This run uses the ASAP7 PDK with modified .lib files. The gates' delay, capacitance and power values were changed, so the results differ from those of the original ASAP7. The other PDK files (.lef, .gds, wire RC) are unchanged.

<file path="config.mk">
export PLATFORM = asap7
export DESIGN_NAME = control_sequencer_flat
export DESIGN_NICKNAME = d
export VERILOG_FILES = /design/src/rtl/control_sequencer_if.sv /design/src/rtl/control_sequencer.sv /design/src/flat_wrapper.sv
export SDC_FILE = /design/constraint.sdc
export NUM_CORES = 1
export LEC_CHECK = 0
export BC_NLDM_LIB_FILES = /design/modified/asap7sc7p5t_AO_RVT_FF_nldm_211120.lib /design/modified/asap7sc7p5t_INVBUF_RVT_FF_nldm_220122.lib /design/modified/asap7sc7p5t_OA_RVT_FF_nldm_211120.lib /design/modified/asap7sc7p5t_SIMPLE_RVT_FF_nldm_211120.lib /design/modified/asap7sc7p5t_SEQ_RVT_FF_nldm_220123.lib
export BUFFER_PORTS_ARGS = -buffer_cell BUFx2_ASAP7_75t_R
export CAP_MARGIN = 20
export CORE_ASPECT_RATIO = 0.7
export CORE_MARGIN = 1.2
export CORE_UTILIZATION = 45
export CORNER = BC
export DETAILED_ROUTE_END_ITERATION = 16
export PLACE_DENSITY = 0.84
export SLEW_MARGIN = 25
export SYNTH_ARGS = -nofsm -noshare
export SYNTH_HDL_FRONTEND = slang
export SYNTH_SLANG_ARGS = --single-unit
</file>
<file path="constraint.sdc">
# times in ps, capacitances in fF
create_clock -name clk -period 320 [get_ports clk]
set_clock_uncertainty 20 [all_clocks]
set_input_delay 32 -clock clk [delete_from_list [all_inputs] [get_ports clk]]
set_output_delay 32 -clock clk [all_outputs]
set_load 1 [all_outputs]
</file>
<file path="src/rtl/control_sequencer_if.sv">
// Bundle of the handshake, decoder and strobe signals around control_sequencer.
// master: the sequencer side (drives strobes). slave: the datapath/environment side.
// Optional interrupt signals exist only when CTRL_IRQ_EN is defined.
interface control_sequencer_if #(
  parameter int unsigned NUM_WB_PORTS = 2
);
  // Inputs to the sequencer
  logic                    run;
  logic                    fetch_done;
  logic                    mem_done;
  logic                    branch_en;
  logic                    new_status_en;
  logic [NUM_WB_PORTS-1:0] reg_wb_mode;
  logic [2:0]              branch_cond;
  logic [2:0]              macro_op;
  logic [15:0]             status_reg;
  // Outputs from the sequencer
  logic                    fetch_en;
  logic                    pc_fetch_wr;
  logic                    pc_branch_wr;
  logic                    decode_en;
  logic                    alu_in_en;
  logic                    alu_out_en;
  logic                    status_wr;
  logic [NUM_WB_PORTS-1:0] reg_wr_en;
  logic                    mem_req;
  logic                    mem_wr;
  logic                    fault;
  logic [3:0]              state_o;
`ifdef CTRL_IRQ_EN
  logic                    irq_req;
  logic                    irq_ack;
  logic                    pc_vector_wr;
`endif

  modport master (
    input  run, fetch_done, mem_done, branch_en, new_status_en,
    input  reg_wb_mode, branch_cond, macro_op, status_reg,
`ifdef CTRL_IRQ_EN
    input  irq_req,
    output irq_ack, pc_vector_wr,
`endif
    output fetch_en, pc_fetch_wr, pc_branch_wr, decode_en, alu_in_en,
    output alu_out_en, status_wr, reg_wr_en, mem_req, mem_wr, fault, state_o
  );

  modport slave (
    output run, fetch_done, mem_done, branch_en, new_status_en,
    output reg_wb_mode, branch_cond, macro_op, status_reg,
`ifdef CTRL_IRQ_EN
    output irq_req,
    input  irq_ack, pc_vector_wr,
`endif
    input  fetch_en, pc_fetch_wr, pc_branch_wr, decode_en, alu_in_en,
    input  alu_out_en, status_wr, reg_wr_en, mem_req, mem_wr, fault, state_o
  );
endinterface

</file>
<file path="src/rtl/control_sequencer.sv">
// Multi-cycle control FSM for the XMakina core.
// Sequences fetch, decode, operand/ALU, data memory and write-back strobes,
// with a fetch/memory wait counter that raises a sticky fault on timeout.
// Optional feature macro: CTRL_IRQ_EN adds an IRQ_ENTRY state between instructions.
//
// Handshake: fetch_en pulses for one cycle; the sequencer then waits in
// WAIT_FETCH until fetch_done. mem_req is a level held through MEM_WAIT and
// the access completes in the cycle mem_done is seen high. A done seen in the
// same cycle the wait counter expires wins over the timeout.
//
// All outputs are registered: the next-state logic also computes the strobe
// values that belong to the next state, so every strobe is high exactly while
// state_o shows its owning state.
module control_sequencer #(
  parameter int unsigned TIMEOUT_W     = 4,
  parameter int unsigned FETCH_TIMEOUT = 15,
  parameter int unsigned MEM_TIMEOUT   = 15,
  parameter int unsigned NUM_WB_PORTS  = 2
) (
  input logic                 clk,
  input logic                 reset,
  control_sequencer_if.master bus
);

  typedef enum logic [3:0] {
    IDLE          = 4'd0,
    FETCH         = 4'd1,
    WAIT_FETCH    = 4'd2,
    DECODE        = 4'd3,
    OPERAND_FETCH = 4'd4,
    EXECUTE       = 4'd5,
    MEM_WAIT      = 4'd6,
    WRITE_BACK    = 4'd7,
    NOP_EXEC      = 4'd8,
    FAULT         = 4'd9
`ifdef CTRL_IRQ_EN
    , IRQ_ENTRY   = 4'd11
`endif
  } state_t;

  localparam logic [2:0] OP_LD  = 3'd3;
  localparam logic [2:0] OP_ST  = 3'd4;
  localparam logic [2:0] OP_SVC = 3'd5;
  localparam logic [2:0] OP_CEX = 3'd6;

  // Timeouts beyond what the counter can hold are clamped to its maximum.
  localparam int unsigned MAX_CNT   = (32'd1 << TIMEOUT_W) - 32'd1;
  localparam int unsigned FETCH_LIM = (FETCH_TIMEOUT > MAX_CNT) ? MAX_CNT : FETCH_TIMEOUT;
  localparam int unsigned MEM_LIM   = (MEM_TIMEOUT > MAX_CNT) ? MAX_CNT : MEM_TIMEOUT;

  state_t                  state, state_d;
  logic [TIMEOUT_W-1:0]    cnt, cnt_d;
  logic [TIMEOUT_W:0]      cnt_inc;
  logic [TIMEOUT_W-1:0]    cnt_sat;
  logic                    cond_true;
  state_t                  after_instr;

  logic                    fetch_en, fetch_en_d;
  logic                    pc_fetch_wr, pc_fetch_wr_d;
  logic                    pc_branch_wr, pc_branch_wr_d;
  logic                    decode_en, decode_en_d;
  logic                    alu_in_en, alu_in_en_d;
  logic                    alu_out_en, alu_out_en_d;
  logic                    status_wr, status_wr_d;
  logic [NUM_WB_PORTS-1:0] reg_wr_en, reg_wr_en_d;
  logic                    mem_req, mem_req_d;
  logic                    mem_wr, mem_wr_d;
  logic                    fault, fault_d;
`ifdef CTRL_IRQ_EN
  logic                    irq_ack, irq_ack_d;
  logic                    pc_vector_wr, pc_vector_wr_d;
`endif

  // Only the four flag bits of the PSW take part in branch conditions.
  logic unused_psw;
  assign unused_psw = ^bus.status_reg[15:4];

  // Branch condition from PSW flags: bit0 C, bit1 Z, bit2 N, bit3 V.
  always_comb begin
    cond_true = 1'b0;
    case (bus.branch_cond)
      3'd0:    cond_true = bus.status_reg[1];
      3'd1:    cond_true = !bus.status_reg[1];
      3'd2:    cond_true = bus.status_reg[0];
      3'd3:    cond_true = !bus.status_reg[0];
      3'd4:    cond_true = bus.status_reg[2];
      3'd5:    cond_true = (bus.status_reg[2] == bus.status_reg[3]);
      3'd6:    cond_true = (bus.status_reg[2] != bus.status_reg[3]);
      default: cond_true = 1'b1;
    endcase
  end

  // Saturating increment of the wait counter.
  always_comb begin
    cnt_inc = {1'b0, cnt} + {{TIMEOUT_W{1'b0}}, 1'b1};
    cnt_sat = cnt_inc[TIMEOUT_W] ? cnt : cnt_inc[TIMEOUT_W-1:0];
  end

  // Next state, wait counter and the strobes belonging to the next state.
  always_comb begin
    state_d        = state;
    cnt_d          = cnt;
    fetch_en_d     = 1'b0;
    pc_fetch_wr_d  = 1'b0;
    pc_branch_wr_d = 1'b0;
    decode_en_d    = 1'b0;
    alu_in_en_d    = 1'b0;
    alu_out_en_d   = 1'b0;
    status_wr_d    = 1'b0;
    reg_wr_en_d    = '0;
    mem_req_d      = 1'b0;
    mem_wr_d       = 1'b0;
    fault_d        = 1'b0;
`ifdef CTRL_IRQ_EN
    irq_ack_d      = 1'b0;
    pc_vector_wr_d = 1'b0;
    after_instr    = bus.irq_req ? IRQ_ENTRY : FETCH;
`else
    after_instr    = FETCH;
`endif

    case (state)
      IDLE:          if (bus.run) state_d = FETCH;
      FETCH:         state_d = WAIT_FETCH;
      WAIT_FETCH: begin
        if (bus.fetch_done) begin
          state_d = DECODE;
        end else if ((FETCH_LIM != 0) && (32'(cnt_inc) >= FETCH_LIM)) begin
          state_d = FAULT;
        end else begin
          cnt_d = cnt_sat;
        end
      end
      DECODE:        state_d = OPERAND_FETCH;
      OPERAND_FETCH: state_d = ((bus.macro_op == OP_SVC) || (bus.macro_op == OP_CEX)) ?
                               NOP_EXEC : EXECUTE;
      EXECUTE:       state_d = ((bus.macro_op == OP_LD) || (bus.macro_op == OP_ST)) ?
                               MEM_WAIT : WRITE_BACK;
      MEM_WAIT: begin
        if (bus.mem_done) begin
          state_d = (bus.macro_op == OP_LD) ? WRITE_BACK : after_instr;
        end else if ((MEM_LIM != 0) && (32'(cnt_inc) >= MEM_LIM)) begin
          state_d = FAULT;
        end else begin
          cnt_d = cnt_sat;
        end
      end
      WRITE_BACK:    state_d = after_instr;
      NOP_EXEC:      state_d = after_instr;
      FAULT:         state_d = FAULT;
`ifdef CTRL_IRQ_EN
      IRQ_ENTRY:     state_d = FETCH;
`endif
      default:       state_d = IDLE;
    endcase

    // Every state change clears the counter, so each wait starts from zero.
    if (state_d != state) cnt_d = '0;

    case (state_d)
      FETCH:         fetch_en_d = 1'b1;
      DECODE: begin
        decode_en_d   = 1'b1;
        pc_fetch_wr_d = 1'b1;
      end
      OPERAND_FETCH: alu_in_en_d = 1'b1;
      EXECUTE: begin
        alu_out_en_d   = 1'b1;
        pc_branch_wr_d = bus.branch_en & cond_true;
      end
      MEM_WAIT: begin
        mem_req_d = 1'b1;
        mem_wr_d  = (bus.macro_op == OP_ST);
      end
      WRITE_BACK: begin
        reg_wr_en_d = bus.reg_wb_mode;
        status_wr_d = bus.new_status_en;
      end
      FAULT:         fault_d = 1'b1;
`ifdef CTRL_IRQ_EN
      IRQ_ENTRY: begin
        irq_ack_d      = 1'b1;
        pc_vector_wr_d = 1'b1;
      end
`endif
      default: ;
    endcase
  end

  // State, counter and output registers with synchronous reset.
  always_ff @(posedge clk) begin
    if (reset) begin
      state        <= IDLE;
      cnt          <= '0;
      fetch_en     <= 1'b0;
      pc_fetch_wr  <= 1'b0;
      pc_branch_wr <= 1'b0;
      decode_en    <= 1'b0;
      alu_in_en    <= 1'b0;
      alu_out_en   <= 1'b0;
      status_wr    <= 1'b0;
      reg_wr_en    <= '0;
      mem_req      <= 1'b0;
      mem_wr       <= 1'b0;
      fault        <= 1'b0;
`ifdef CTRL_IRQ_EN
      irq_ack      <= 1'b0;
      pc_vector_wr <= 1'b0;
`endif
    end else begin
      state        <= state_d;
      cnt          <= cnt_d;
      fetch_en     <= fetch_en_d;
      pc_fetch_wr  <= pc_fetch_wr_d;
      pc_branch_wr <= pc_branch_wr_d;
      decode_en    <= decode_en_d;
      alu_in_en    <= alu_in_en_d;
      alu_out_en   <= alu_out_en_d;
      status_wr    <= status_wr_d;
      reg_wr_en    <= reg_wr_en_d;
      mem_req      <= mem_req_d;
      mem_wr       <= mem_wr_d;
      fault        <= fault_d;
`ifdef CTRL_IRQ_EN
      irq_ack      <= irq_ack_d;
      pc_vector_wr <= pc_vector_wr_d;
`endif
    end
  end

  assign bus.fetch_en     = fetch_en;
  assign bus.pc_fetch_wr  = pc_fetch_wr;
  assign bus.pc_branch_wr = pc_branch_wr;
  assign bus.decode_en    = decode_en;
  assign bus.alu_in_en    = alu_in_en;
  assign bus.alu_out_en   = alu_out_en;
  assign bus.status_wr    = status_wr;
  assign bus.reg_wr_en    = reg_wr_en;
  assign bus.mem_req      = mem_req;
  assign bus.mem_wr       = mem_wr;
  assign bus.fault        = fault;
  assign bus.state_o      = state;
`ifdef CTRL_IRQ_EN
  assign bus.irq_ack      = irq_ack;
  assign bus.pc_vector_wr = pc_vector_wr;
`endif

endmodule

</file>
<file path="src/flat_wrapper.sv">
// flat-port wrapper written by rule: the top's interface ports become plain ports
module control_sequencer_flat 
#(
  parameter int unsigned TIMEOUT_W     = 4,
  parameter int unsigned FETCH_TIMEOUT = 15,
  parameter int unsigned MEM_TIMEOUT   = 15,
  parameter int unsigned NUM_WB_PORTS  = 2
)
  (clk, reset, bus_run, bus_fetch_done, bus_mem_done, bus_branch_en, bus_new_status_en, bus_reg_wb_mode, bus_branch_cond, bus_macro_op, bus_status_reg, bus_fetch_en, bus_pc_fetch_wr, bus_pc_branch_wr, bus_decode_en, bus_alu_in_en, bus_alu_out_en, bus_status_wr, bus_reg_wr_en, bus_mem_req, bus_mem_wr, bus_fault, bus_state_o);
  control_sequencer_if #(.NUM_WB_PORTS(NUM_WB_PORTS)) bus_i ();
  input logic clk;
  input logic reset;
  input wire logic [$bits(bus_i.run)-1:0] bus_run;
  input wire logic [$bits(bus_i.fetch_done)-1:0] bus_fetch_done;
  input wire logic [$bits(bus_i.mem_done)-1:0] bus_mem_done;
  input wire logic [$bits(bus_i.branch_en)-1:0] bus_branch_en;
  input wire logic [$bits(bus_i.new_status_en)-1:0] bus_new_status_en;
  input wire logic [$bits(bus_i.reg_wb_mode)-1:0] bus_reg_wb_mode;
  input wire logic [$bits(bus_i.branch_cond)-1:0] bus_branch_cond;
  input wire logic [$bits(bus_i.macro_op)-1:0] bus_macro_op;
  input wire logic [$bits(bus_i.status_reg)-1:0] bus_status_reg;
  output wire logic [$bits(bus_i.fetch_en)-1:0] bus_fetch_en;
  output wire logic [$bits(bus_i.pc_fetch_wr)-1:0] bus_pc_fetch_wr;
  output wire logic [$bits(bus_i.pc_branch_wr)-1:0] bus_pc_branch_wr;
  output wire logic [$bits(bus_i.decode_en)-1:0] bus_decode_en;
  output wire logic [$bits(bus_i.alu_in_en)-1:0] bus_alu_in_en;
  output wire logic [$bits(bus_i.alu_out_en)-1:0] bus_alu_out_en;
  output wire logic [$bits(bus_i.status_wr)-1:0] bus_status_wr;
  output wire logic [$bits(bus_i.reg_wr_en)-1:0] bus_reg_wr_en;
  output wire logic [$bits(bus_i.mem_req)-1:0] bus_mem_req;
  output wire logic [$bits(bus_i.mem_wr)-1:0] bus_mem_wr;
  output wire logic [$bits(bus_i.fault)-1:0] bus_fault;
  output wire logic [$bits(bus_i.state_o)-1:0] bus_state_o;
  assign bus_i.run = bus_run;
  assign bus_i.fetch_done = bus_fetch_done;
  assign bus_i.mem_done = bus_mem_done;
  assign bus_i.branch_en = bus_branch_en;
  assign bus_i.new_status_en = bus_new_status_en;
  assign bus_i.reg_wb_mode = bus_reg_wb_mode;
  assign bus_i.branch_cond = bus_branch_cond;
  assign bus_i.macro_op = bus_macro_op;
  assign bus_i.status_reg = bus_status_reg;
  assign bus_fetch_en = bus_i.fetch_en;
  assign bus_pc_fetch_wr = bus_i.pc_fetch_wr;
  assign bus_pc_branch_wr = bus_i.pc_branch_wr;
  assign bus_decode_en = bus_i.decode_en;
  assign bus_alu_in_en = bus_i.alu_in_en;
  assign bus_alu_out_en = bus_i.alu_out_en;
  assign bus_status_wr = bus_i.status_wr;
  assign bus_reg_wr_en = bus_i.reg_wr_en;
  assign bus_mem_req = bus_i.mem_req;
  assign bus_mem_wr = bus_i.mem_wr;
  assign bus_fault = bus_i.fault;
  assign bus_state_o = bus_i.state_o;
  control_sequencer #(.TIMEOUT_W(TIMEOUT_W), .FETCH_TIMEOUT(FETCH_TIMEOUT), .MEM_TIMEOUT(MEM_TIMEOUT), .NUM_WB_PORTS(NUM_WB_PORTS)) u_core (.clk(clk), .reset(reset), .bus(bus_i));
endmodule
</file>
<file path="asap7_excerpts/config.mk">
# From asap7/config.mk (excerpt)
# A value set with ?= is a default, which the design's own settings replace.
export DONT_USE_CELLS          = *x1p*_ASAP7* *xp*_ASAP7*
export DONT_USE_CELLS          += SDF* ICG*
export IO_PLACER_H             ?= M4
export IO_PLACER_V             ?= M5
export PLACE_DENSITY ?= 0.60
export MIN_ROUTING_LAYER       ?= M2
export MIN_CLK_ROUTING_LAYER   ?= M4
export MAX_ROUTING_LAYER       ?= M7
</file>
<file path="asap7_excerpts/tech.lef">
# From asap7/lef/asap7_tech_1x_201209.lef (excerpt)
LAYER M2
  TYPE ROUTING ;
  DIRECTION HORIZONTAL ;
  WIDTH 0.018 ;
  PITCH 0.045 0.036 ;
END M2
LAYER M3
  TYPE ROUTING ;
  DIRECTION VERTICAL ;
  PITCH 0.036 ;
  WIDTH 0.018 ;
END M3
LAYER M4
  TYPE ROUTING ;
  DIRECTION HORIZONTAL ;
  PITCH 0.048 ;
  WIDTH 0.024 ;
END M4
LAYER M5
  TYPE ROUTING ;
  DIRECTION VERTICAL ;
  PITCH 0.048 ;
  WIDTH 0.024 ;
END M5
LAYER M6
  TYPE ROUTING ;
  DIRECTION HORIZONTAL ;
  PITCH 0.064 ;
  WIDTH 0.032 ;
END M6
LAYER M7
  TYPE ROUTING ;
  DIRECTION VERTICAL ;
  PITCH 0.064 ;
  WIDTH 0.032 ;
  TYPE ROUTING ;
  DIRECTION VERTICAL ;
END M7
# From asap7/lef/asap7sc7p5t_28_R_1x_220121a.lef (excerpt)
SITE asap7sc7p5t
  CLASS CORE ;
  SIZE 0.054 BY 0.270 ;
END asap7sc7p5t
</file>
<file path="asap7_excerpts/setRC.tcl">
# From asap7/setRC.tcl (excerpt)
# kohm/um and fF/um, for estimates until the routed wires are extracted.
set_layer_rc -layer M2 -resistance 4.62311E-02 -capacitance 1.84542E-01
set_layer_rc -layer M3 -resistance 3.63251E-02 -capacitance 1.53955E-01
set_layer_rc -layer M4 -resistance 2.03083E-02 -capacitance 1.89434E-01
set_layer_rc -layer M5 -resistance 1.93005E-02 -capacitance 1.71593E-01
set_layer_rc -layer M6 -resistance 1.18619E-02 -capacitance 1.76146E-01
set_layer_rc -layer M7 -resistance 1.25311E-02 -capacitance 1.47030E-01
set_wire_rc -signal -resistance 3.23151E-02 -capacitance 1.73323E-01
set_wire_rc -clock -resistance 5.13971E-02 -capacitance 1.44549E-01
</file>
<file path="asap7_excerpts/modified/cells.lib">
/* modified .lib (not the original values) */
/* Excerpt of the modified library that the flow read. It holds, for a selection of cell families,
   the type with the most instances after synthesis. It also covers part of the worst setup path
   after synthesis. Delay tables are given for some arcs of that path, cut to the rows and columns
   near its slews and loads. Further tables are examples, with their first few index points only.
   Units and nominal conditions, the same in each file, are given once. Everything else is left out.
   */
/* /design/modified/asap7sc7p5t_AO_RVT_FF_nldm_211120.lib (modified) */
library (asap7sc7p5t_AO_RVT_FF_nldm_211120) {
  delay_model : table_lookup;
  capacitive_load_unit (1,ff);
  leakage_power_unit : "1pW";
  time_unit : "1ps";
  voltage_unit : "1V";
  nom_voltage : 0.77;
  lu_table_template (delay_template_7x7_x1) {
    variable_1 : input_net_transition;
    variable_2 : total_output_net_capacitance;
  }
  cell (AO21x1_ASAP7_75t_R) {
    area : 0.08748;
    leakage_power () {
      value : 63.9718;
    }
    pin (Y) {
      direction : output;
      function : "(A1 * A2) + (B)";
      timing () {
        related_pin : "A1";
        timing_sense : positive_unate;
        timing_type : combinational;
        cell_rise (delay_template_7x7_x1) {
          index_1 ("5, 10, 20");
          index_2 ("0.72, 1.44, 2.88");
          values ( \
            "15.8741, 18.8025, 24.0478", \
            "17.0044, 19.9376, 25.1759", \
            "18.8758, 21.8627, 27.1567" \
          );
        }
      }
    }
    pin (A1) {
      direction : input;
      capacitance : 0.607608;
    }
    pin (A2) {
      direction : input;
      capacitance : 0.62149;
    }
    pin (B) {
      direction : input;
      capacitance : 0.621774;
    }
  }
}
/* /design/modified/asap7sc7p5t_INVBUF_RVT_FF_nldm_220122.lib (modified) */
library (asap7sc7p5t_INVBUF_RVT_FF_nldm_211120) {
  lu_table_template (delay_template_7x7_x1) {
    variable_1 : input_net_transition;
    variable_2 : total_output_net_capacitance;
  }
  power_lut_template (power_template_7x7_x1) {
    variable_1 : input_transition_time;
    variable_2 : total_output_net_capacitance;
  }
  cell (BUFx2_ASAP7_75t_R) {
    area : 0.0729;
    leakage_power () {
      value : 139.166;
    }
    pin (Y) {
      direction : output;
      function : "A";
    }
    pin (A) {
      direction : input;
      capacitance : 0.588583;
    }
  }
  cell (BUFx3_ASAP7_75t_R) {
    area : 0.08748;
    pin (Y) {
      direction : output;
      function : "A";
      timing () {
        related_pin : "A";
        timing_sense : positive_unate;
        timing_type : combinational;
        cell_fall (delay_template_7x7_x1) {
          index_1 ("40, 80, 160");
          index_2 ("2.88, 5.76, 11.52");
          values ( \
            "32.9348, 36.9606, 43.9287", \
            "42.3139, 46.5689, 53.7004", \
            "55.1602, 59.8483, 67.3713" \
          );
        }
      }
    }
    pin (A) {
      direction : input;
      capacitance : 0.707383;
    }
  }
  cell (INVx1_ASAP7_75t_R) {
    area : 0.04374;
    leakage_power () {
      value : 32.9424;
    }
    pin (Y) {
      direction : output;
      function : "!A";
      timing () {
        related_pin : "A";
        timing_sense : negative_unate;
        timing_type : combinational;
        cell_rise (delay_template_7x7_x1) {
          index_1 ("5, 10, 20");
          index_2 ("0.72, 1.44");
          values ( \
            "7.41321, 10.232", \
            "9.52282, 12.6323", \
            "12.5083, 16.6386" \
          );
        }
      }
      internal_power () {
        related_pin : "A";
        rise_power (power_template_7x7_x1) {
          index_1 ("5, 10");
          index_2 ("0.72, 1.44");
          values ( \
            "0.182653, 0.188116", \
            "0.175864, 0.179152" \
          );
        }
      }
    }
    pin (A) {
      direction : input;
      capacitance : 0.540136;
    }
  }
}
/* /design/modified/asap7sc7p5t_OA_RVT_FF_nldm_211120.lib (modified) */
library (asap7sc7p5t_OA_RVT_FF_nldm_211120) {
  lu_table_template (delay_template_7x7_x1) {
    variable_1 : input_net_transition;
    variable_2 : total_output_net_capacitance;
  }
  cell (OA211x2_ASAP7_75t_R) {
    area : 0.11664;
    leakage_power () {
      value : 156.015;
    }
    pin (Y) {
      direction : output;
      function : "(A1 * B * C) + (A2 * B * C)";
      timing () {
        related_pin : "A1";
        timing_sense : positive_unate;
        timing_type : combinational;
        cell_rise (delay_template_7x7_x1) {
          index_1 ("5, 10");
          index_2 ("1.44, 2.88");
          values ( \
            "26.1347, 30.0287", \
            "28.0512, 31.8161" \
          );
        }
      }
    }
    pin (A1) {
      direction : input;
      capacitance : 0.568224;
    }
    pin (A2) {
      direction : input;
      capacitance : 0.59894;
    }
    pin (B) {
      direction : input;
      capacitance : 0.458868;
    }
    pin (C) {
      direction : input;
      capacitance : 0.469624;
    }
  }
}
/* /design/modified/asap7sc7p5t_SIMPLE_RVT_FF_nldm_211120.lib (modified) */
library (asap7sc7p5t_SIMPLE_RVT_FF_nldm_250407) {
  lu_table_template (delay_template_7x7) {
    variable_1 : input_net_transition;
    variable_2 : total_output_net_capacitance;
  }
  power_lut_template (power_template_7x7) {
    variable_1 : input_transition_time;
    variable_2 : total_output_net_capacitance;
  }
  cell (AND3x1_ASAP7_75t_R) {
    area : 0.08748;
    cell_leakage_power : 79.9581;
    leakage_power () {
      value : 79.9581;
    }
    pin (Y) {
      direction : output;
      function : "(A * B * C)";
      internal_power () {
        related_pin : "C";
        rise_power (power_template_7x7) {
          index_1 ("5, 10, 20");
          index_2 ("0.72, 1.44, 2.88");
          values ( \
            "0.365746, 0.375679, 0.387664", \
            "0.354961, 0.364787, 0.37681", \
            "0.344955, 0.351383, 0.362093" \
          );
        }
      }
    }
    pin (A) {
      direction : input;
      capacitance : 0.555324;
    }
    pin (B) {
      direction : input;
      capacitance : 0.52058;
    }
    pin (C) {
      direction : input;
      capacitance : 0.548604;
    }
  }
  cell (AND4x2_ASAP7_75t_R) {
    area : 0.11664;
    pin (Y) {
      direction : output;
      function : "(A * B * C * D)";
      timing () {
        related_pin : "D";
        timing_sense : positive_unate;
        timing_type : combinational;
        cell_rise (delay_template_7x7) {
          index_1 ("10, 20");
          index_2 ("1.44, 2.88");
          values ( \
            "41.988, 47.0937", \
            "43.6221, 48.7219" \
          );
        }
      }
    }
    pin (A) {
      direction : input;
      capacitance : 0.558321;
    }
    pin (B) {
      direction : input;
      capacitance : 0.521596;
    }
    pin (C) {
      direction : input;
      capacitance : 0.519662;
    }
    pin (D) {
      direction : input;
      capacitance : 0.534733;
    }
  }
  cell (NAND2x1_ASAP7_75t_R) {
    area : 0.08748;
    cell_leakage_power : 70.8321;
    leakage_power () {
      value : 70.8321;
    }
    pin (Y) {
      direction : output;
      function : "(!A) + (!B)";
      timing () {
        related_pin : "A";
        timing_sense : negative_unate;
        timing_type : combinational;
        cell_rise (delay_template_7x7) {
          index_1 ("5, 10");
          index_2 ("0.72, 1.44, 2.88");
          values ( \
            "7.83249, 9.85477, 13.7858", \
            "9.48792, 11.5223, 15.4801" \
          );
        }
      }
    }
    pin (A) {
      direction : input;
      capacitance : 1.21925;
    }
    pin (B) {
      direction : input;
      capacitance : 1.22102;
    }
  }
  cell (NOR2x1_ASAP7_75t_R) {
    area : 0.08748;
    cell_leakage_power : 61.9284;
    leakage_power () {
      value : 61.9284;
    }
    pin (Y) {
      direction : output;
      function : "(!A * !B)";
      timing () {
        related_pin : "A";
        timing_sense : negative_unate;
        timing_type : combinational;
        cell_rise (delay_template_7x7) {
          index_1 ("5, 10");
          index_2 ("0.72, 1.44");
          values ( \
            "9.06105, 11.5838", \
            "10.6886, 13.2919" \
          );
        }
      }
    }
    pin (A) {
      direction : input;
      capacitance : 0.882446;
    }
    pin (B) {
      direction : input;
      capacitance : 0.894394;
    }
  }
  cell (OR3x1_ASAP7_75t_R) {
    area : 0.08748;
    cell_leakage_power : 71.3506;
    leakage_power () {
      value : 71.3506;
    }
    pin (Y) {
      direction : output;
      function : "(A) + (B) + (C)";
    }
    pin (A) {
      direction : input;
      capacitance : 0.575252;
    }
    pin (B) {
      direction : input;
      capacitance : 0.539605;
    }
    pin (C) {
      direction : input;
      capacitance : 0.568716;
    }
  }
  cell (OR5x1_ASAP7_75t_R) {
    area : 0.11664;
    pin (Y) {
      direction : output;
      function : "(A) + (B) + (C) + (D) + (E)";
      timing () {
        related_pin : "C";
        timing_sense : positive_unate;
        timing_type : combinational;
        cell_fall (delay_template_7x7) {
          index_1 ("5, 10, 20");
          index_2 ("1.44, 2.88, 5.76, 11.52");
          values ( \
            "40.4846, 46.8252, 57.2725, 75.3915", \
            "41.645, 47.9816, 58.4308, 76.5497", \
            "43.849, 50.1826, 60.6335, 78.7592" \
          );
        }
      }
    }
    pin (A) {
      direction : input;
      capacitance : 0.499259;
    }
    pin (B) {
      direction : input;
      capacitance : 0.459781;
    }
    pin (C) {
      direction : input;
      capacitance : 0.458017;
    }
    pin (D) {
      direction : input;
      capacitance : 0.458374;
    }
    pin (E) {
      direction : input;
      capacitance : 0.494251;
    }
  }
  cell (XOR2x2_ASAP7_75t_R) {
    area : 0.16038;
    cell_leakage_power : 238.157;
    leakage_power () {
      value : 238.157;
    }
    pin (Y) {
      direction : output;
      function : "(A * !B) + (!A * B)";
      timing () {
        related_pin : "B";
        timing_sense : non_unate;
        timing_type : combinational;
        cell_rise (delay_template_7x7) {
          index_1 ("20, 40, 80");
          index_2 ("1.44, 2.88");
          values ( \
            "45.9307, 50.1806", \
            "53.1054, 57.3363", \
            "63.5641, 67.8007" \
          );
        }
      }
    }
    pin (A) {
      direction : input;
      capacitance : 0.906202;
    }
    pin (B) {
      direction : input;
      capacitance : 0.984383;
    }
  }
}
/* /design/modified/asap7sc7p5t_SEQ_RVT_FF_nldm_220123.lib (modified) */
library (asap7sc7p5t_SEQ_RVT_FF_nldm_220123) {
  lu_table_template (delay_template_7x7) {
    variable_1 : input_net_transition;
    variable_2 : total_output_net_capacitance;
  }
  power_lut_template (passive_power_template_7x1) {
    variable_1 : input_transition_time;
  }
  cell (DFFHQNx1_ASAP7_75t_R) {
    area : 0.2916;
    leakage_power () {
      value : 150.698;
    }
    pin (QN) {
      direction : output;
      function : "IQN";
      timing () {
        related_pin : "CLK";
        timing_sense : non_unate;
        timing_type : rising_edge;
        cell_fall (delay_template_7x7) {
          index_1 ("5, 10");
          index_2 ("2.88, 5.76");
          values ( \
            "74.4022, 90.2616", \
            "77.1401, 92.9977" \
          );
        }
      }
    }
    pin (CLK) {
      direction : input;
      capacitance : 0.490689;
      internal_power () {
        when : "(!D * !QN)";
        fall_power (passive_power_template_7x1) {
          index_1 ("5, 10, 20");
          values ( \
            "0.613148, 0.608199, 0.603794" \
          );
        }
      }
    }
    pin (D) {
      direction : input;
      capacitance : 0.584069;
    }
    ff (IQN,IQNN) {
      clocked_on : "CLK";
      next_state : "!D";
    }
  }
}
</file>
(results with the modified .lib)
# Yosys cells after proc, flatten, opt, wreduce, memory -nomap -nowiden
# Cells that the tools add are included.
dict set report word_totals {
  wordCells 82
  mem_bits_ro 0
  register_bits 19
  latch_bits 0
  mem_count 0
  inputBits 31
  ramBits 0
  out_inout_bits 16
}
dict set report op_classes {
  div_mod_pow 0
  n_eq_ne 31
  reduce_logical 13
  n_mux 20
  bitwise 4
  magnitude_cmp 1
  n_shift 0
  multipliers 0
  add_sub_neg 1
}
# op count
set ops {}
lappend ops {{$mux W4} 9}
lappend ops {{$pmux W4 S9} 1}
lappend ops {{$eq A4 B3 Y1 const B} 8}
lappend ops {{$eq A3 B3 Y1 const B} 6}
lappend ops {{$eq A4 B2 Y1 const B} 3}
lappend ops {{$eq A4 B4 Y1 const B} 3}
lappend ops {{$reduce_or A2 Y1} 5}
lappend ops {{$eq A3 B2 Y1 const B} 3}
lappend ops {{$eq A4 B1 Y1 const B} 2}
lappend ops {{$pmux W4 S2} 1}
lappend ops {{$mux W1} 7}
lappend ops {{$pmux W1 S7} 1}
lappend ops {{$add A4 B1 Y5 const B} 1}
lappend ops {{$ge A5 B4 Y1 const B} 1}
lappend ops {{$logic_not A4 Y1} 1}
lappend ops {{$ne A2 B2 Y1 const B} 2}
lappend ops {{$ne A4 B4 Y1} 1}
lappend ops {{$eq A3 B1 Y1 const B} 1}
lappend ops {{$logic_not A3 Y1} 1}
lappend ops {{$mux W3} 1}
lappend ops {{$not A1 Y1} 3}
lappend ops {{$reduce_and A3 Y1} 1}
lappend ops {{$logic_not A1 Y1} 2}
lappend ops {{$logic_or A1 B1 Y1} 2}
lappend ops {{4 further kinds} 4}

# Longest topological paths before layout
dict set report depth {
  word_depth 8
  depth_mapped 6
  ltp_nobuf 5
}

# Worst setup path before layout
# Ideal clock, no wire load.
dict set report synth_timing {
  path_type {reg2reg}
  start {register u_core.state[1], in the netlist u_core.bus.state_o[1]}
  end {register u_core.cnt[2]}
  n_path_buf 1
  setup_ps 25.2
  setup_slack_ps -18.3
  path_stages_with_launch 6
  required_ps 274.8
  synth_period_minus_slack_ps 338.3
  arrival_ps 293.1
  path_cell_list {DFFHQNx1 -> BUFx3 -> OR3x4 -> OR5x1 -> XOR2x2 -> AND4x2}
}
dict set report synth_between {
  elab_chain_len 5
}
# element line
set synth_lines {}
lappend synth_lines {{start: declaration} control_sequencer.sv:51} ;# state_t state, state_d;
lappend synth_lines {{start signal: assignment} control_sequencer.sv:211} ;# state <= state_d;
lappend synth_lines {{$eq A4 B3 Y1, or another cell as far along} control_sequencer.sv:122} ;# case (state)
lappend synth_lines {{$reduce_or A2 Y1 (no line), or another cell as far along} n/a}
lappend synth_lines {{$pmux W4 S9} control_sequencer.sv:122}
lappend synth_lines {{$ne A4 B4 Y1} control_sequencer.sv:158} ;# if (state_d != state) cnt_d = '0;
lappend synth_lines {{$reduce_or A2 Y1 (no line)} n/a}
lappend synth_lines {{end signal: assignment} control_sequencer.sv:212} ;# cnt <= cnt_d;
lappend synth_lines {{end: declaration} control_sequencer.sv:52} ;# logic [TIMEOUT_W-1:0] cnt, cnt_d;
# Several ways; a longest one is shown, not always the timed one.
# A chain may end at the register's enable or synchronous reset.

# Final worst setup path
dict set report layout_timing {
  start {register u_core.state[2], in the netlist u_core.bus.state_o[2]}
  end {register u_core.cnt[2]}
}
# The elaborated chain is that of the path after synthesis.

# Cells and area after synthesis, for the excerpt's cell types
# lib_cell count total_area_um2
set synth_cell_usage {}
lappend synth_cell_usage {INVx1 20 0.875}
lappend synth_cell_usage {DFFHQNx1 19 5.540}
lappend synth_cell_usage {AND3x1 9 0.787}
lappend synth_cell_usage {AND4x2 8 0.933}
lappend synth_cell_usage {NAND2x1 6 0.525}
lappend synth_cell_usage {OR3x1 6 0.525}
lappend synth_cell_usage {OA211x2 4 0.467}
lappend synth_cell_usage {AO21x1 4 0.350}
lappend synth_cell_usage {NOR2x1 4 0.350}
lappend synth_cell_usage {XOR2x2 3 0.481}
lappend synth_cell_usage {OR5x1 3 0.350}
lappend synth_cell_usage {BUFx2 2 0.146}
lappend synth_cell_usage {BUFx3 1 0.087}
lappend synth_cell_usage {{types not in the excerpt (20)} 42 4.841}
lappend synth_cell_usage {{all cells} 131 16.257}

# Worst setup path after synthesis, arc by arc
# Ideal clock, no wire load.
dict set report synth_path_start {
  path_type {reg2reg}
  launch_clock_arrival_ps 0.0
}
# lib_cell pins edge_in_out input_slew_ps load_cap_fF arc_delay_ps t_out_ps
set synth_arcs {}
lappend synth_arcs {DFFHQNx1 {CLK to QN} {rise to fall} 0.0 3.49 75.0 75.0}
lappend synth_arcs {BUFx3 {A to Y} {fall to fall} 49.4 6.08 39.6 114.6}
lappend synth_arcs {OR3x4 {A to Y} {fall to fall} 20.7 1.56 43.4 158.0}
lappend synth_arcs {OR5x1 {C to Y} {fall to fall} 15.1 2.96 49.4 207.4}
lappend synth_arcs {XOR2x2 {B to Y} {fall to rise} 29.1 0.53 46.5 253.9}
lappend synth_arcs {AND4x2 {D to Y} {rise to rise} 11.5 0.58 39.2 293.1}
dict set report synth_capture {
  arrival_ps 293.1
  required_ps 274.8
  setup_slack_ps -18.3
}

(results with the modified .lib)
==> impl_results.md <==
* Worst path arrival time at 340 ps
* Clk root buf: BUFx2
* Kind of critical path: flop to flop
* DR pass1 iterations at 4
* Total routed wire length on the M2 layer at 128 um
* # diodes at 0
* Min cycle time layout at 329 ps
* Yosys warns at 1
* Clk slew on worst S/H paths at 32 ps
* Area share of the largest cell type after synthesis at 0.341
* H-tree levels at 1
* Post-synth top cells: INVx1 (20), DFFHQNx1 (19), AND3x1 (9), AND4x2 (8), AND2x2 (7)
* Crit-path cells: AND2x2 > AO21x1 > OR5x1 > XOR2x2 > AND4x2
* Max-slew violations at 0
* Total Nets Final at 224
* Detailed Route WL at 332 um
* CTS tree: built
* Worst-margin pin slew at 51.8 ps
* CP max-delay cell: DFFHQNx2
* Most used DFF post-synth: DFFHQNx1
* Share of flip-flops with an asynchronous set or reset at 0
* Max-Cap Viols at 0
* Area leader, netlist: DFFHQNx1
* Initial core utilization at 0.469
* DRC at 0
* Vias in the first global route at 1332
* WL M4 at 34 um
* Crit path max fanout at 7
* Placer Congestion at 0.475
* Top cells by area, synth: DFFHQNx1 (34%), AND4x2 (5.7%), INVx1 (5.4%)
* Vias at 1427
* WL M3 at 149 um
* RSZ-0062 raised after global routing: yes
* Port Buffer Count at 34
* WP buf/inv at 0
* Final Setup Violations at 6
* First-pass GRT wire length at 551 um
* Largest net degree at the start of global routing at 14
* Wire length per cell at 1.46 um
* Dominant cell by count in the synthesized netlist: INVx1
* Failing checks: negative setup slack
* Pleak at 19.0 nW
* Pwr/cell area at 8540 mW/mm^2
* Max Root-Sink Buffers at 2
* Design Area, Final at 22.0 sq um
* 1st-iter DRT viols at 28
* All-Layer GR Usage at 0.0572
* Syn_area_per_cell at 0.124 sq um
* R2R cell count at 5
* Worst Hold Class: input pin to flop
* Setup WS post-layout at -8.56 ps
* GR Util M3 at 0.106
* FF-to-FF Start: u_core.bus.state_o[2]
* Total die area at 71.2 sq um
* Hpwl dp at 268 um
* Most Crowded Layer GR: M2
* Cells after Synth at 131
* Via density per instance at 6.26
* Seq/Total Area, Yosys at 0.341
* M4 GRT Util at 0.0151
* Largest delay contributor family on the critical path: simple AND/OR/NAND/NOR gates
* Worst rel slew slack at 0.838
* CORE AREA at 34.6 sq um
* Hold Crit Start: bus_macro_op[0]
* Final ANT Viol Nets at 0
* Worst hold slack at 3.86 ps
* M2 usage at 0.129
* CP Launch Type: flop
* Hold depth at 4
* Layout area overhead at 35.6%
* Slowest stage delay, CP at 101 ps
* Hold EP: u_core.bus.mem_wr
* VDD IR-drop max at 2.04 mV
* Fmax at 3.04 GHz
* Die Height at 7.43 um
* R2r endpoint: u_core.cnt[2]
* Final worst-path cycle share at 1.03
* Num rows at 18
* Hold Fails Final Rpt at 0
* Clock Latency Late Sink at 48 ps
* IO Pins at 47
* Fraction of layout cells with a size suffix above 1 at 0.536
* DP Area at 20.6 sq um
* Worst path required time at 332 ps
* Outcome: finished with violations
* Die Wd at 9.58 um
* R2R setup slack at -9 ps
* Util after Layout at 0.636
* #FFs+latches synth at 19
* Inserted Clock Buffers at 3
* Netlist cell types at 33
* CTS sink cnt at 19
* Total congestion overflow at 0
* Syn_nets at 162
* Synthesized area at 16.3 sq um
* Critical Path Sink Type: flop
-- placed cells by master (no fill, tap or decap), types with 3 or more instances in the layout --
master,instances
AND4x2,8
OA211x2,4
AO21x1,4
AND4x1,3
AND5x1,3
XOR2x2,3
NOR2x1,4
NAND2x1,6
BUFx2,50
DFFHQNx1,18
BUFx3,11
AND3x1,9
OA21x2,4
OR5x1,3
INVx1,20
AND2x2,7
OR3x1,6
OAI21x1,4
-- kinds of logic (layout without fill, tap and decap cells) --
family	after synthesis	in the layout	synth area share
DFF	19	19	0.341
and+or+nand+nor	59	59	0.380
xor gates and xnor gates	3	3	0.0296
AOI/OAI and AO/OA	22	22	0.152
buffers and inverters	28	89	0.0969
-- registers in the layout, indices dropped and copies added (netlist names) --
name / flops
u_core.bus.mem_req: 1
u_core.bus.reg_wr_en: 2
u_core.bus.alu_out_en: 1
u_core.bus.alu_in_en: 1
u_core.bus.fetch_en: 1
u_core.cnt: 4
u_core.bus.status_wr: 1
u_core.bus.state_o: 4
u_core.bus.fault: 1
u_core.bus.pc_branch_wr: 1
u_core.bus.decode_en: 1
u_core.bus.mem_wr: 1
-- final cells by class --
class	count	area (sq um)
fill	173	12.6
multi-input combinational	84	9.14
sequential	19	5.55
timing repair buffer	61	4.80
inverter	24	1.21
tap	36	1.05
clock buffer	3	0.219
clock inverter	1	0.0729
-- metal layers --
layer	vias up	share of wire
M7	-	0
M6	0	0
M5	0	0.057
M4	25	0.10
M3	94	0.45
M2	721	0.39
M1	587	-
-- report_power, final --
part | leakage (nW) | switching (mW) | internal [mW] | total (mW)
Clock | 0.258 | 0.0269 | 0.0174 | 0.0443
Sequential | 3.17 | 0.00120 | 0.0781 | 0.0793
Combinational | 15.6 | 0.0288 | 0.0358 | 0.0646
Total | 19.0 | 0.0568 | 0.131 | 0.188
-- tightest hold or removal path, delay by kind of cell --
| family | cells | cell delay, ps |
|---|---|---|
| buffers and inverters | 2 | 38 |
| and+or+nand+nor | 2 | 26 |
-- worst max path at each step --
stage | startpoint | to | cells past startpoint
2_1_floorplan | u_core.bus.state_o[1] | u_core.cnt[2] | 5
3_3_place_gp | u_core.bus.state_o[2] | u_core.cnt[2] | 5
3_5_place_dp | u_core.bus.state_o[2] | u_core.cnt[2] | 5
4_1_cts | u_core.bus.state_o[2] | u_core.cnt[2] | 5
5_1_grt | u_core.bus.state_o[2] | u_core.cnt[2] | 5
6_report | u_core.bus.state_o[2] | u_core.cnt[2] | 5
-- metrics by stage --
| stage | cells | power (mW) | setup WS [ps] | setup TNS, ps |
|---|---|---|---|---|
| 6_report | 228 | 0.188 | -8.56 | -31.3 |
| 3_5_place_dp | 210 | 0.140 | -8.77 | -23.8 |
| 2_1_floorplan | 131 | 0.122 | -18.1 | -18.1 |
| 5_1_grt | 228 | 0.194 | -15.0 | -74.3 |
| 3_3_place_gp | 210 | 0.139 | -7.10 | -17.9 |
| 4_1_cts | 227 | 0.186 | -7.61 | -23.7 |
-- timing repair --
action	CTS	global route
setup endpoints to repair	5	6
setup buffers	0	1
resized for setup	2	3
pin swaps	5	1
hold buffers	13	0
hold endpoints to repair	10	0
(Power assumes the default switching activity.)
